--- config.mk ---
export PLATFORM = asap7
export DESIGN_NAME = syn_fifo_lvl
export DESIGN_NICKNAME = d
export VERILOG_FILES = /design/src/rtl/syn_fifo_lvl.sv
export SDC_FILE = /design/constraint.sdc
export NUM_CORES = 1
export LEC_CHECK = 0
export BUFFER_PORTS_ARGS = -buffer_cell BUFx4_ASAP7_75t_R
export CELL_PAD_IN_SITES_DETAIL_PLACEMENT = 1
export CELL_PAD_IN_SITES_GLOBAL_PLACEMENT = 1
export CORE_ASPECT_RATIO = 1.1
export CORE_MARGIN = 0.75
export CORE_UTILIZATION = 35
export CORNER = BC
export DETAILED_ROUTE_END_ITERATION = 10
export GPL_ROUTABILITY_DRIVEN = 0
export PLACE_DENSITY_LB_ADDON = 0.1
export SLEW_MARGIN = 20
export SYNTH_ARGS = -nofsm -noshare
export SYNTH_HDL_FRONTEND = slang
export SYNTH_SLANG_ARGS = --single-unit
--- constraint.sdc ---
# times in ps, capacitances in fF
create_clock -name clk -period 375 [get_ports clk]
set_clock_uncertainty 20 [all_clocks]
set_input_delay 56.25 -clock clk [delete_from_list [all_inputs] [get_ports clk]]
set_output_delay 56.25 -clock clk [all_outputs]
set_load 1 [all_outputs]
--- src/rtl/syn_fifo_lvl.sv ---
// Purpose: single-clock FIFO with registered level, almost-full/empty thresholds and sticky overflow/underflow flags.
// Latency: 1-cycle read data in standard mode; 2-cycle write-to-visible in FWFT mode (build with SYN_FIFO_LVL_FWFT_EN).
// Backpressure: writes while full and reads while empty are dropped and flagged (ovf/udf); producer must honour full.
module syn_fifo_lvl #(
    parameter int DLY        = 1,
    parameter int DATA_WIDTH = 8,
    parameter int ADDR_WIDTH = 4
) (
    input  logic                  clk,
    input  logic                  rst,
    input  logic                  clr,
    input  logic                  wen,
    input  logic [DATA_WIDTH-1:0] din,
    input  logic                  ren,
    output logic [DATA_WIDTH-1:0] dout,
    input  logic [ADDR_WIDTH:0]   afull_lvl,
    input  logic [ADDR_WIDTH:0]   aempty_lvl,
    output logic [ADDR_WIDTH:0]   count,
    output logic                  full,
    output logic                  empty,
    output logic                  alfull,
    output logic                  alempty,
    output logic                  ovf,
    output logic                  udf
);

    localparam int DEPTH = 1 << ADDR_WIDTH;
    localparam logic [ADDR_WIDTH:0] DEPTH_CNT = DEPTH[ADDR_WIDTH:0];

    // DLY only shapes simulation models of this block; register updates here carry no delay.
    if (ADDR_WIDTH < 1 || DLY < 0) begin : g_param_check
        $error("syn_fifo_lvl: ADDR_WIDTH must be >= 1 and DLY >= 0");
    end

    logic [DATA_WIDTH-1:0] mem [DEPTH];
    logic [ADDR_WIDTH:0]   wr_ptr;
    logic [ADDR_WIDTH:0]   rd_ptr;
    logic [ADDR_WIDTH:0]   count_q;
    logic [DATA_WIDTH-1:0] dout_q;
    logic                  ovf_q;
    logic                  udf_q;

    logic flush;
    logic wr_acc;
    logic wr_rej;
    logic rd_acc;
    logic rd_rej;
    logic mem_rd;

    // rst and clr both flush; any request in a flushing cycle is ignored.
    assign flush  = rst | clr;
    // full is judged on the registered count, before this cycle's read.
    assign full   = (count_q == DEPTH_CNT);
    assign wr_acc = wen & ~full & ~flush;
    assign wr_rej = wen &  full & ~flush;

`ifdef SYN_FIFO_LVL_FWFT_EN
    logic out_vld;
    logic mem_empty;

    // Array is empty when both pointers, including the wrap bit, agree.
    assign mem_empty = (wr_ptr == rd_ptr);
    assign empty     = ~out_vld;
    assign rd_acc    = ren &  out_vld & ~flush;
    assign rd_rej    = ren & ~out_vld & ~flush;
    // Prefetch whenever the output stage is free or being consumed this cycle.
    assign mem_rd    = ~mem_empty & (~out_vld | rd_acc) & ~flush;

    // Output stage: head word plus its valid bit; a flush in FWFT mode also clears the word.
    always_ff @(posedge clk) begin
        if (flush) begin
            dout_q  <= '0;
            out_vld <= 1'b0;
        end else if (mem_rd) begin
            dout_q  <= mem[rd_ptr[ADDR_WIDTH-1:0]];
            out_vld <= 1'b1;
        end else if (rd_acc) begin
            out_vld <= 1'b0;
        end
    end
`else
    assign empty  = (count_q == '0);
    assign rd_acc = ren & ~empty & ~flush;
    assign rd_rej = ren &  empty & ~flush;
    assign mem_rd = rd_acc;

    // Read register: rst zeroes it, clr leaves the last word visible, a rejected read leaves it alone.
    always_ff @(posedge clk) begin
        if (rst) begin
            dout_q <= '0;
        end else if (!clr && mem_rd) begin
            dout_q <= mem[rd_ptr[ADDR_WIDTH-1:0]];
        end
    end
`endif

    // Storage array: written on accepted writes only, no reset needed.
    always_ff @(posedge clk) begin
        if (wr_acc) begin
            mem[wr_ptr[ADDR_WIDTH-1:0]] <= din;
        end
    end

    // Pointers wrap naturally modulo 2^(ADDR_WIDTH+1).
    always_ff @(posedge clk) begin
        if (flush) begin
            wr_ptr <= '0;
            rd_ptr <= '0;
        end else begin
            if (wr_acc) wr_ptr <= wr_ptr + 1'b1;
            if (mem_rd) rd_ptr <= rd_ptr + 1'b1;
        end
    end

    // Occupancy counts every held word, including one parked in the FWFT output stage.
    always_ff @(posedge clk) begin
        if (flush) begin
            count_q <= '0;
        end else begin
            case ({wr_acc, rd_acc})
                2'b10:   count_q <= count_q + 1'b1;
                2'b01:   count_q <= count_q - 1'b1;
                default: count_q <= count_q;
            endcase
        end
    end

    // Sticky error flags, cleared only by a flush.
    always_ff @(posedge clk) begin
        if (flush) begin
            ovf_q <= 1'b0;
            udf_q <= 1'b0;
        end else begin
            ovf_q <= ovf_q | wr_rej;
            udf_q <= udf_q | rd_rej;
        end
    end

    assign dout    = dout_q;
    assign count   = count_q;
    assign alfull  = (count_q >= afull_lvl);
    assign alempty = (count_q <= aempty_lvl);
    assign ovf     = ovf_q;
    assign udf     = udf_q;

endmodule
# Word-level counts from Yosys, hierarchy flattened
# Memories as Yosys holds them, arrays and structs flattened. A register that Yosys moved wholly into a read port is not among the register bits.
# Index checks and enable logic that the tools add are counted.
# totals
reg_bits	17
latchBits	0
mem_bits_rw	128
mem_bits_ro	0
inputBits	23
out_inout_bits	19
elab_cells	36
mem_count	1
# memory_table
name	depth	width	read_ports	rd_clocked_by_memory_dff	write_ports	line	rtl
mem	16	8	1	1	1	35	logic [DATA_WIDTH-1:0] mem [DEPTH];
# op_classes
add_sub_neg	4
multipliers	0
div_mod_pow	0
magnitude_cmp	2
eq_ne	3
shift	0
mux	3
n_bitwise	14
reduce_logical	4
# ops
cell	n
adder 5 x 1 -> 5 bit (second input constant)	3
case mux 5 bit (2 select lines)	1
AND 1 bit	8
equality test 5 bit (second input constant)	1
greater-or-equal comparator 5 bit	1
<= comparator 5 bit	1
zero test 5 bit	1
subtractor 5 x 1 -> 5 bit (second input constant)	1
inverter 1 bit	3
bitwise OR 1 bit	3
equality test 2 x 1 -> 1 bit (second input constant)	1
equality test 2 bit (second input constant)	1
2-to-1 mux 1 bit	2
nonzero test 2 bit	1
logical AND 1 bit	1
zero test 1 bit	1

# Logic depth before layout (Yosys ltp)
# Gate-level depths: netlist of the first run.
# logic_depth
word_depth	6
depth_mapped	12
ltp_nobuf	10

# Least setup slack after synthesis of the first run
# Ideal clock, no wire load.
# synth_path
path_kind	flip-flop to flip-flop
start	register count_q[3] (netlist: count[3])
end	register count_q[3] (netlist: count[3])
setup_time_ps	15.4
arrival_time_ps	272.9
required_time_ps	339.6
slack_ps	66.7
path_stages_with_launch	13
n_path_buf	2
period_less_slack_ps	308.3
cell_sequence	DFFHQNx1 -> BUFx6f -> AND5x1 -> NOR3x1 -> BUFx2 -> AND2x2 -> FAx1 -> INVx1 -> FAx1 -> INVx1 -> AND3x2 -> OR4x1 -> NAND2x1
# synth_between
elab_chain_len	6
word_cells_on_any_way	14
cone_classes	add/sub: 2; eq/ne: 3; mux: 1; bitwise: 6; reduce/logical: 2
# synth_rtl
item	line	rtl
from (decl)	38	logic [ADDR_WIDTH:0] count_q;
from (signal assigned)	121	2'b10: count_q <= count_q + 1'b1;
from (signal assigned)	122	2'b01: count_q <= count_q - 1'b1;
from (signal assigned)	123	default: count_q <= count_q;
zero test 5 bit (*)	82	assign empty = (count_q == '0);
named net empty	20	output logic empty,
inverter 1 bit (*)	83	assign rd_acc = ren & ~empty & ~flush;
AND 1 bit (*) (2 in series)	83	
equality test 2 x 1 -> 1 bit / equality test 2 bit (equally long branches)	120	case ({wr_acc, rd_acc})
case mux 5 bit (2 select lines) / nonzero test 2 bit (equally long branches)	-	
# Mark *: on every way through the listed nets, which the timed path passes. The rest lies on a longest branch.
# A chain may end at the register's enable or synchronous reset.

# Final worst setup path of the first run
# layout_path
start	register count_q[0] (netlist: count[0])
end	output alempty
# layout_between
elab_chain_len	1
# layout_rtl
item	line	rtl
<= comparator 5 bit	142	assign alempty = (count_q <= aempty_lvl);
to (decl)	22	output logic alempty,
# Every way passes these cells.

==> results of run 1 <==
area by class of cell:
class	instances	area [um^2]	area share, %
inverters	95	4.17	3.62
repair buffers	54	5.38	4.67
well taps	134	3.91	3.39
clock buffers	26	5.48	4.76
multi-input cells	512	51.5	44.7
flip-flops and latches	151	44.0	38.2
clock inverters	6	0.714	0.620
Yosys cell counts (3+ instances only):
cell type	number	area share, %
AND2x2_ASAP7_75t_R	11	0.90
AND3x1_ASAP7_75t_R	11	0.90
AND4x1_ASAP7_75t_R	11	1.0
AO21x1_ASAP7_75t_R	67	5.5
AO21x2_ASAP7_75t_R	8	0.76
BUFx12f_ASAP7_75t_R	4	0.98
BUFx2_ASAP7_75t_R	48	3.3
BUFx3_ASAP7_75t_R	12	0.98
BUFx6f_ASAP7_75t_R	12	1.6
DFFHQNx1_ASAP7_75t_R	151	41
INVx1_ASAP7_75t_R	94	3.8
MAJx2_ASAP7_75t_R	7	0.86
NAND2x1_ASAP7_75t_R	145	12
NOR2x1_ASAP7_75t_R	58	4.7
OA211x2_ASAP7_75t_R	74	8.0
OA21x2_ASAP7_75t_R	34	3.2
OA33x2_ASAP7_75t_R	16	2.2
OAI21x1_ASAP7_75t_R	36	3.9
OR2x2_ASAP7_75t_R	4	0.33
OR3x1_ASAP7_75t_R	5	0.41
OR4x1_ASAP7_75t_R	3	0.29
OR5x1_ASAP7_75t_R	6	0.65
XNOR2x2_ASAP7_75t_R	5	0.75
cell usage in the layout, fill, tap and decap left out, drive strengths merged, types with 2 or more instances in the layout:
cell	synthesis	layout
OA21	34	34
OA211	74	74
OAI21	36	36
FA	2	2
NAND2	145	145
AO21	75	75
MAJ	7	7
OR4	3	3
BUF	78	80
DFFHQN	151	151
AND5	2	2
OR5	6	6
OR2	4	4
AND3	12	12
XNOR2	5	5
OR3	5	5
INV	95	100
OA33	16	16
AND4	12	12
NOR2	58	58
AND2	12	12
per-stage QoR:
stage,std cells,worst slack [ps],cell area [um^2]
finish,978,63.8,115
global placement,946,71.7,109
detailed placement,946,69.0,109
global route,978,56.9,115
CTS,978,62.2,115
floorplan,836,66.7,107
cell families (layout without fill, tap and decap cells):
family	count (synthesis)	in the layout	synth area share (%)
and+or+nand+nor	260	260	21.9
AOI/OAI and AO/OA	238	238	24.1
buffers and inverters	173	181	11.0
DFF	151	151	41.0
adders and majority gates	9	9	1.24
xor gates and xnor gates	5	5	0.747
worst min-delay path by stage:
stage                    start  slack [ps]          to  depth (start not counted)
global placement     mem[5][3]          15   mem[5][3]                          1
CTS                        wen           2         ovf                          3
floorplan           mem[14][4]          14  mem[14][4]                          1
global route               ren         0.5         udf                          3
detailed placement   mem[9][5]          15   mem[9][5]                          1
finish                     wen           4         ovf                          3
registers in the layout, indices dropped and copies added, names as in the netlist:
signal  cells
mem       128
dout        8
count       5
rd_ptr      4
wr_ptr      4
ovf         1
udf         1
power breakdown:
| part | leakage (nW) | switching, mW | internal, mW |
|---|---|---|---|
| sequential | 20.4 | 0.0203 | 0.643 |
| clock | 5.62 | 0.252 | 0.419 |
| combinational | 53.9 | 0.0548 | 0.0753 |
| total | 79.9 | 0.328 | 1.14 |
worst max-delay path: stages (launching register included):
cell and delay [ps]:
DFFHQNx1_ASAP7_75t_R 50, OR2x2_ASAP7_75t_R 22, MAJx2_ASAP7_75t_R 20, MAJx2_ASAP7_75t_R 20, MAJx2_ASAP7_75t_R 20, MAJx2_ASAP7_75t_R 20
BUFx4_ASAP7_75t_R 18
metal layers:
layer	track usage [%]	wire, um	vias up
M7	0	0	-
M6	0	0	0
M5	1.64	30	0
M4	1.80	93	30
M3	16.7	1150	214
M2	18.5	1020	3997
M1	-	-	2774
==> impl_summary.log, run 1 <==
INFO  metric outcome = completed
INFO  metric hold-worst-slack = 3.87 ps
INFO  metric syn_nets = 861
INFO  metric cts.repair_timing.setup_buffer_count = 0
INFO  metric period_utilization = 83.0%
INFO  metric critical_path.endpoint = alempty
INFO  metric synthFlopType = DFFHQNx1_ASAP7_75t_R
INFO  metric nets = 856
INFO  metric min-delay-path-class = in2reg
INFO  metric htree_num_levels = 4
INFO  metric ant_nets = 0
INFO  metric num_antenna_cells = 0
INFO  metric critical_path.startpoint_type = register
INFO  metric launch_point_of_the_worst_path = count[0]
INFO  metric grt_use_total = 7.98%
INFO  metric drt-initial-drc-count = 145
INFO  metric setup_total_negative_slack = 0 ps
INFO  metric synthesis.instances = 836
INFO  metric die_x = 18.2 um
INFO  metric grt_pass1_wl = 3.55 mm
INFO  metric leakage = 79.9 nW
INFO  metric layout_min_cycle_time = 311 ps
INFO  metric design.core.area = 302 um^2
INFO  metric design.die.area = 361 um^2
INFO  metric num_vias = 7,015
INFO  metric clk_root_buffer_cell = BUFx4_ASAP7_75t_R
INFO  metric first_pass_iteration_count_of_the_detailed_router = 4
INFO  metric clk_path_buf_depth = 2
INFO  metric cts_tree = done
INFO  metric drive_above_1_share = 29.9%
INFO  metric worstPathMaxFanout = 6
INFO  metric detail_route.drc_violations = 0
INFO  metric later_pin_clock_latency_in_the_skew_report = 63 ps
INFO  metric r2r_end = count[3]
INFO  metric fp-row-count = 67
INFO  metric filler_cell_count = 1,749
INFO  metric dieHeight = 19.9 um
INFO  metric count_of_boundary_i_o_pins = 42
INFO  metric synth-seq-cells = 151
INFO  metric final_hold_viol_count = 0
INFO  metric cts.reportedPaths.clkPinSlew = 13 ps
INFO  metric dpl.hpwl = 1.56 mm
INFO  metric post-layout-total-power = 1.47 mW
INFO  metric max-slew-margin-rel = 56.3%
INFO  metric required = 299 ps
INFO  metric initial_utilization = 35.5%
INFO  metric finalCoreUtilization = 38.2%
INFO  metric path_class = reg2out
INFO  metric syn-mean-instance-area = 0.128 um^2
INFO  metric critical_path.endpoint_type = output port
INFO  metric cts-resized-gates = 0
INFO  metric synth-seq-area-share = 41.0%
INFO  metric viasPerCell = 7.17
INFO  metric power.density = 12,700 nW/um^2
INFO  metric async_reset_ff_share = 0%
INFO  metric cts-buffers-inserted = 17
INFO  metric routed_wire_length_per_instance = 2.35 um
INFO  metric final-setup-viol-count = 0
INFO  metric area_growth_syn_to_layout = 7.38%
INFO  metric worstRegToRegCells = 10
INFO  metric netlist-cell-type-count = 35
INFO  metric reg2reg_setup_slack = 82 ps
INFO  metric clock_sink_count = 151
INFO  metric worst-slew-pin-transition = 140 ps
INFO  metric grt_pass1_vias = 6,797
INFO  metric post_synth_instance_area = 107 um^2
INFO  metric yosysWarningCount = 1
INFO  metric cp.arrival = 235 ps
INFO  metric rsz0062_at_grt = false
INFO  metric worstReg2RegStart = count[3]
INFO  metric drv.max_cap_violation_count = 0
INFO  metric portBuffers = 41
INFO  metric max_clock_freq = 3.21 GHz
INFO  metric ir_worst_vdd = 4.51 mV
INFO  metric maximum_number_of_pins_on_one_net_before_global_route_repair = 45
INFO  metric report.final.slew_viol_count = 0
INFO  metric cts_hold_buf = 0
INFO  metric postRouteWirelength = 2.30 mm
INFO  metric global_route.overflow_total = 0
Note: power is estimated with default switching activity, not from simulation.
==> inputs of run 2 (changes only) <==
==> constraint.sdc (replaced) <==
# times in ps, capacitances in fF
create_clock -name clk -period 285 [get_ports clk]
set_clock_uncertainty 20 [all_clocks]
set_input_delay 42.75 -clock clk [delete_from_list [all_inputs] [get_ports clk]]
set_output_delay 42.75 -clock clk [all_outputs]
set_load 1 [all_outputs]
==> run 2 against run 1 <==
Effect of this change: the flow now finishes with violations (setup timing); non-clock buffer count up 37; critical endpoint unchanged; count of clock-buffer cells in the layout is 2 lower; flip-flop and latch count unchanged; register-to-register slack worse by 70 ps; combinational power rose by 43%; wire length up 3.4%; sequential power increased by 31%; die area unchanged; critical path depth is 1 higher; largest cell class unchanged; global-route usage up 0.27 points; hold slack gained 0.11 ps.
==> impl_summary.log, run 2 (synthesis results as in run 1) <==
INFO  metric cts_tree = done
INFO  metric layout_commonest_cell = DFFHQNx1_ASAP7_75t_R
INFO  metric post-layout-total-power = 1.98 mW
INFO  metric outcome = complete, but fails checks
INFO  metric max-slew-margin-rel = 74.9%
INFO  metric worstPathMaxFanout = 4
INFO  metric grt_use_total = 8.25%
INFO  metric later_pin_clock_latency_in_the_skew_report = 64 ps
INFO  metric dieHeight = 19.9 um
INFO  metric portBuffers = 41
INFO  metric design.die.area = 361 um^2
INFO  metric min-delay-path-class = in2reg
INFO  metric drive_above_1_share = 33.1%
INFO  metric setup_total_negative_slack = -14.7 ps
INFO  metric drv.max_cap_violation_count = 0
INFO  metric leakage = 84.7 nW
INFO  metric worst-slew-pin-transition = 80.5 ps
INFO  metric hold-worst-slack = 3.98 ps
INFO  metric global_route.overflow_total = 0
INFO  metric num_antenna_cells = 0
INFO  metric area_growth_syn_to_layout = 11.3%
INFO  metric grt_pass1_vias = 6,957
INFO  metric initial_utilization = 35.5%
INFO  metric max_clock_freq = 3.40 GHz
INFO  metric required = 222 ps
INFO  metric count_of_boundary_i_o_pins = 42
INFO  metric rsz0062_at_grt = true
INFO  metric dpl_worst_slack = 0.555 ps
INFO  metric largest_register_ffs = 128
INFO  metric maximum_number_of_pins_on_one_net_before_global_route_repair = 47
INFO  metric num_vias = 7,027
INFO  metric detail_route.drc_violations = 0
INFO  metric routed_wire_length_per_instance = 2.34 um
INFO  metric clock_sink_count = 151
INFO  metric critical_path.endpoint_type = output port
INFO  metric grt_most_used_layer = M3
INFO  metric htree_num_levels = 4
INFO  metric design.core.area = 302 um^2
INFO  metric path_class = reg2out
INFO  metric m2_usage = 18.0%
INFO  metric nets = 893
INFO  metric worst_slack = -9.06 ps
INFO  metric report.final.slew_viol_count = 0
INFO  metric first_pass_iteration_count_of_the_detailed_router = 4
INFO  metric final-setup-viol-count = 2
INFO  metric cts-buffers-inserted = 17
INFO  metric die_x = 18.2 um
INFO  metric final_hold_viol_count = 0
INFO  metric clk_path_buf_depth = 2
INFO  metric most-common-layout-cells = 148 x DFFHQNx1_ASAP7_75t_R, 145 x NAND2x1_ASAP7_75t_R, 94 x INVx1_ASAP7_75t_R, 74 x OA211x2_ASAP7_75t_R, 67 x AO21x1_ASAP7_75t_R
INFO  metric viasPerCell = 6.92
INFO  metric cp.arrival = 231 ps
INFO  metric clk_root_buffer_cell = BUFx4_ASAP7_75t_R
INFO  metric grt_pass1_wl = 3.65 mm
INFO  metric cts.reportedPaths.clkPinSlew = 13 ps
INFO  metric power.density = 16,600 nW/um^2
INFO  metric fp-row-count = 67
INFO  metric grt.m4_usage = 2.00%
INFO  metric dpl.hpwl = 1.64 mm
INFO  metric period_utilization = 103%
INFO  metric drt-initial-drc-count = 160
INFO  metric failing_checks = setup timing
INFO  metric global_routing_usage_on_m3 = 18.1%
INFO  metric postRouteWirelength = 2.38 mm
INFO  metric ant_nets = 0
INFO  metric ir_worst_vdd = 4.09 mV
INFO  metric critical_path.startpoint_type = register
INFO  metric layout_min_cycle_time = 294 ps
-- run 2: metrics by stage --
stage,cell area (um^2),instances,util (%)
5_1_grt,119,1015,39.5
6_report,119,1015,39.5
3_5_place_dp,111,964,36.8
2_1_floorplan,108,836,-
4_1_cts,119,1011,39.4
3_3_place_gp,111,964,36.8
-- run 2: report_power, final --
part           internal [mW]  total, mW  switching [mW]
combinational          0.106      0.186          0.0796
sequential             0.847      0.872          0.0255
clock                  0.574      0.925           0.351
total                   1.53       1.98           0.456
-- run 2: layout make-up --
type / instances / area [um^2]
fill: 1771 / 182
multi-input combinational: 512 / 51.7
sequential: 151 / 44.1
timing repair buffer: 91 / 8.75
clock buffer: 24 / 5.54
inverter: 95 / 4.17
tap: 134 / 3.91
clock inverter: 8 / 1.20
-- run 2: what timing repair did --
| action | 4_1_cts | 5_1_grt |
|---|---|---|
| cloned | 0 | 0 |
| setup endpoints to repair | 2 | 3 |
| setup buffers | 1 | 0 |
| hold endpoints to repair | 131 | 7 |
| hold buffers | 14 | 4 |
| pin swaps | 5 | 7 |
| gates resized for setup | 2 | 1 |
-- run 2: per-layer routing --
layer | share of wire, % | wire, um
M2 | 42 | 1000
M5 | 1.4 | 33
M7 | 0 | 0
M4 | 3.5 | 84
M6 | 0 | 0
M3 | 53 | 1260
-- run 2: worst paths after layout --
| kind | end | depth (start not counted) | slack [ps] | from |
|---|---|---|---|---|
| worst max-delay path | alempty | 7 | -9 | count[0] |
| worst min-delay path | count[4] | 5 | 4 | rst |
| worst max register to register | count[3] | 11 | 12 | count[0] |
| worst min register to register | mem[1][0] | 1 | 15 | mem[1][0] |
-- run 2: worst max-delay path, stage by stage, from the launching register on --
cell and delay (ps):
DFFHQNx1_ASAP7_75t_R 39, BUFx3_ASAP7_75t_R 18, OR2x2_ASAP7_75t_R 17, MAJx2_ASAP7_75t_R 20, MAJx2_ASAP7_75t_R 20, MAJx2_ASAP7_75t_R 20, MAJx2_ASAP7_75t_R 22, BUFx6f_ASAP7_75t_R 12
==> inputs of run 3 (changes only) <==
--- a/config.mk
+++ b/config.mk
@@ -5,7 +5,6 @@
 export SDC_FILE = /design/constraint.sdc
 export NUM_CORES = 1
 export LEC_CHECK = 0
-export BUFFER_PORTS_ARGS = -buffer_cell BUFx4_ASAP7_75t_R
 export CELL_PAD_IN_SITES_DETAIL_PLACEMENT = 1
 export CELL_PAD_IN_SITES_GLOBAL_PLACEMENT = 1
 export CORE_ASPECT_RATIO = 1.1
@@ -13,6 +12,7 @@
 export CORE_UTILIZATION = 35
 export CORNER = BC
 export DETAILED_ROUTE_END_ITERATION = 10
+export DONT_BUFFER_PORTS = 1
 export GPL_ROUTABILITY_DRIVEN = 0
 export PLACE_DENSITY_LB_ADDON = 0.1
 export SLEW_MARGIN = 20
==> run 3 against run 2 <==
Effect of this change: the run now ends clean; setup slack better by 13 ps; global-route usage hardly changed; via count is 0.31% higher; register-to-register slack worse by 7 ps; hold slack better by 1.6 ps; utilization is 0.94 points lower; highest routed layer unchanged; critical path depth is 1 lower; wire length is 1.1% lower.
==> impl_summary.log, run 3 (synthesis results as in run 1) <==
INFO  metric worst-slew-pin-transition = 78.2 ps
INFO  metric ir_worst_vdd = 4.23 mV
INFO  metric maximum_number_of_pins_on_one_net_before_global_route_repair = 37
INFO  metric initial_utilization = 35.5%
INFO  metric cts-buffers-inserted = 17
INFO  metric most-common-layout-cells = 149 x DFFHQNx1_ASAP7_75t_R, 145 x NAND2x1_ASAP7_75t_R, 94 x INVx1_ASAP7_75t_R, 74 x OA211x2_ASAP7_75t_R, 67 x AO21x1_ASAP7_75t_R
INFO  metric drive_above_1_share = 31.7%
INFO  metric largest_register_ffs = 128
INFO  metric worstRegToRegCells = 12
INFO  metric num_antenna_cells = 0
INFO  metric htree_num_levels = 4
INFO  metric count_of_boundary_i_o_pins = 42
INFO  metric postRouteWirelength = 2.35 mm
INFO  metric ant_nets = 0
INFO  metric placed_cell_area = 107 um^2
INFO  metric min-delay-path-class = in2reg
INFO  metric later_pin_clock_latency_in_the_skew_report = 64 ps
INFO  metric worstSetupPathDepth = 6
INFO  metric first_pass_iteration_count_of_the_detailed_router = 3
INFO  metric switching_share = 23.0%
INFO  metric critPathSlowestCell = DFFHQNx1_ASAP7_75t_R
INFO  metric fin_cells = 998
INFO  metric grt_use_total = 8.20%
INFO  metric layout.cell_area.non_filler = 117 um^2
INFO  metric report.final.slew_viol_count = 0
INFO  metric design.die.area = 361 um^2
INFO  metric dpl.hpwl = 1.60 mm
INFO  metric rsz0062_at_grt = true
INFO  metric routed_wire_length_per_instance = 2.35 um
INFO  metric cts_tree = done
INFO  metric clk_path_buf_depth = 2
INFO  metric area_growth_syn_to_layout = 8.63%
INFO  metric design.core.area = 302 um^2
INFO  metric crit_family = adder cells
INFO  metric power.share.combinational = 9.0%
INFO  metric nets = 877
INFO  metric final_hold_viol_count = 0
INFO  metric detail_route.drc_violations = 0
INFO  metric num_vias = 7,049
INFO  metric max-slew-margin-rel = 75.6%
INFO  metric hold-worst-slack = 5.56 ps
INFO  metric global_route.overflow_total = 0
INFO  metric power.density = 16,400 nW/um^2
INFO  metric dpl_worst_slack = 12.4 ps
INFO  metric fp-row-count = 67
INFO  metric finalCoreUtilization = 38.6%
INFO  metric critical_path.max_stage_delay = 39 ps
INFO  metric layout_min_cycle_time = 281 ps
INFO  metric clk_root_buffer_cell = BUFx4_ASAP7_75t_R
INFO  metric grt_pass1_wl = 3.63 mm
INFO  metric filler_cell_count = 1,769
INFO  metric dp.cells = 923
INFO  metric power_switching = 438 uW
INFO  metric power_frac_clock = 45.4%
INFO  metric required = 222 ps
INFO  metric dieHeight = 19.9 um
INFO  metric grt_pass1_vias = 6,849
INFO  metric path_class = reg2out
INFO  metric die_x = 18.2 um
INFO  metric portBuffers = 0
INFO  metric leakage = 83.0 nW
INFO  metric pwr-share-seq = 45.7%
INFO  metric outcome = completed
INFO  metric final-setup-viol-count = 0
INFO  metric crit_path_frequent_cell = MAJx2_ASAP7_75t_R
INFO  metric drv.max_cap_violation_count = 0
INFO  metric critical_path.startpoint_type = register
INFO  metric cp.arrival = 218 ps
INFO  metric worst_slack = 3.78 ps
INFO  metric critPathBufInv = 1
INFO  metric clock_sink_count = 151
INFO  metric cts.reportedPaths.clkPinSlew = 13 ps
INFO  metric power.internal = 1.47 mW
INFO  metric viasPerCell = 7.06
INFO  metric cp_cell_sequence = BUFx3 > OR2x2 > MAJx2 > MAJx2 > MAJx2 > MAJx2
INFO  metric period_utilization = 98.7%
INFO  metric critical_path.endpoint_type = output port
INFO  metric hold_depth = 3
INFO  metric layout_commonest_cell = DFFHQNx1_ASAP7_75t_R
INFO  metric drt-initial-drc-count = 185
INFO  metric max_clock_freq = 3.56 GHz
INFO  metric worstPathMaxFanout = 4
[run 3: cell types whose count changed in the layout (fill, tap and decap cells not counted), moves of 3 or more]
cell,previous run,this run
BUFx12_ASAP7_75t_R,1,5
BUFx2_ASAP7_75t_R,19,38
BUFx24_ASAP7_75t_R,4,1
BUFx4_ASAP7_75t_R,41,1
BUFx6f_ASAP7_75t_R,8,11
[run 3: stage by stage]
| stage | power (mW) | TNS (ps) |
|---|---|---|
| 2_1_floorplan | 1.04 | -5.86 |
| 3_5_place_dp | 1.04 | 0 |
| 6_report | 1.91 | 0 |
| 4_1_cts | 1.92 | 0 |
| 3_3_place_gp | 1.04 | 0 |
| 5_1_grt | 1.95 | -9.29 |
[run 3: tightest hold or removal path, stage by stage]
cell and delay (ps):
BUFx2_ASAP7_75t_R 10, BUFx2_ASAP7_75t_R 25, OA21x2_ASAP7_75t_R 22
[run 3: power groups by stage]
stage	registers, mW	logic [mW]	clock network (mW)
floorplan	0.896	0.144	0
global placement	0.898	0.143	0
detailed placement	0.899	0.144	0
CTS	0.873	0.170	0.875
global route	0.873	0.180	0.898
finish	0.872	0.171	0.866
[run 3: final timing paths]
check,endpoint,start,slack (ps)
worst max-delay path,alempty,count[0],4
worst min-delay path,mem[15][3],din[3],6
worst max register to register,count[4],count[0],5
worst min register to register,mem[9][0],mem[9][0],15
[run 3: timing repair]
action | 4_1_cts | 5_1_grt
pin swaps | 0 | 3
setup endpoints to repair | 1 | 4
setup buffers | 1 | 5
hold buffers | 39 | 0
hold endpoints to repair | 148 | 0
resized for setup | 0 | 2
[run 3: cell type report]
| cell class | instances | area [um^2] | share of cell area, % |
|---|---|---|---|
| flip-flops and latches | 151 | 44.1 | 37.8 |
| clock inverters | 5 | 0.729 | 0.625 |
| inverters | 95 | 4.17 | 3.58 |
| multi-input cells | 512 | 51.7 | 44.4 |
| clock buffers | 26 | 5.28 | 4.53 |
| well taps | 134 | 3.91 | 3.35 |
| repair buffers | 75 | 6.66 | 5.72 |
[run 3: metal layers]
layer | track usage [%] | wire length [um]
M2 | 18.3 | 996
M3 | 17.4 | 1210
M4 | 2.33 | 110
M5 | 1.63 | 31
M6 | 0 | 0
M7 | 0 | 0
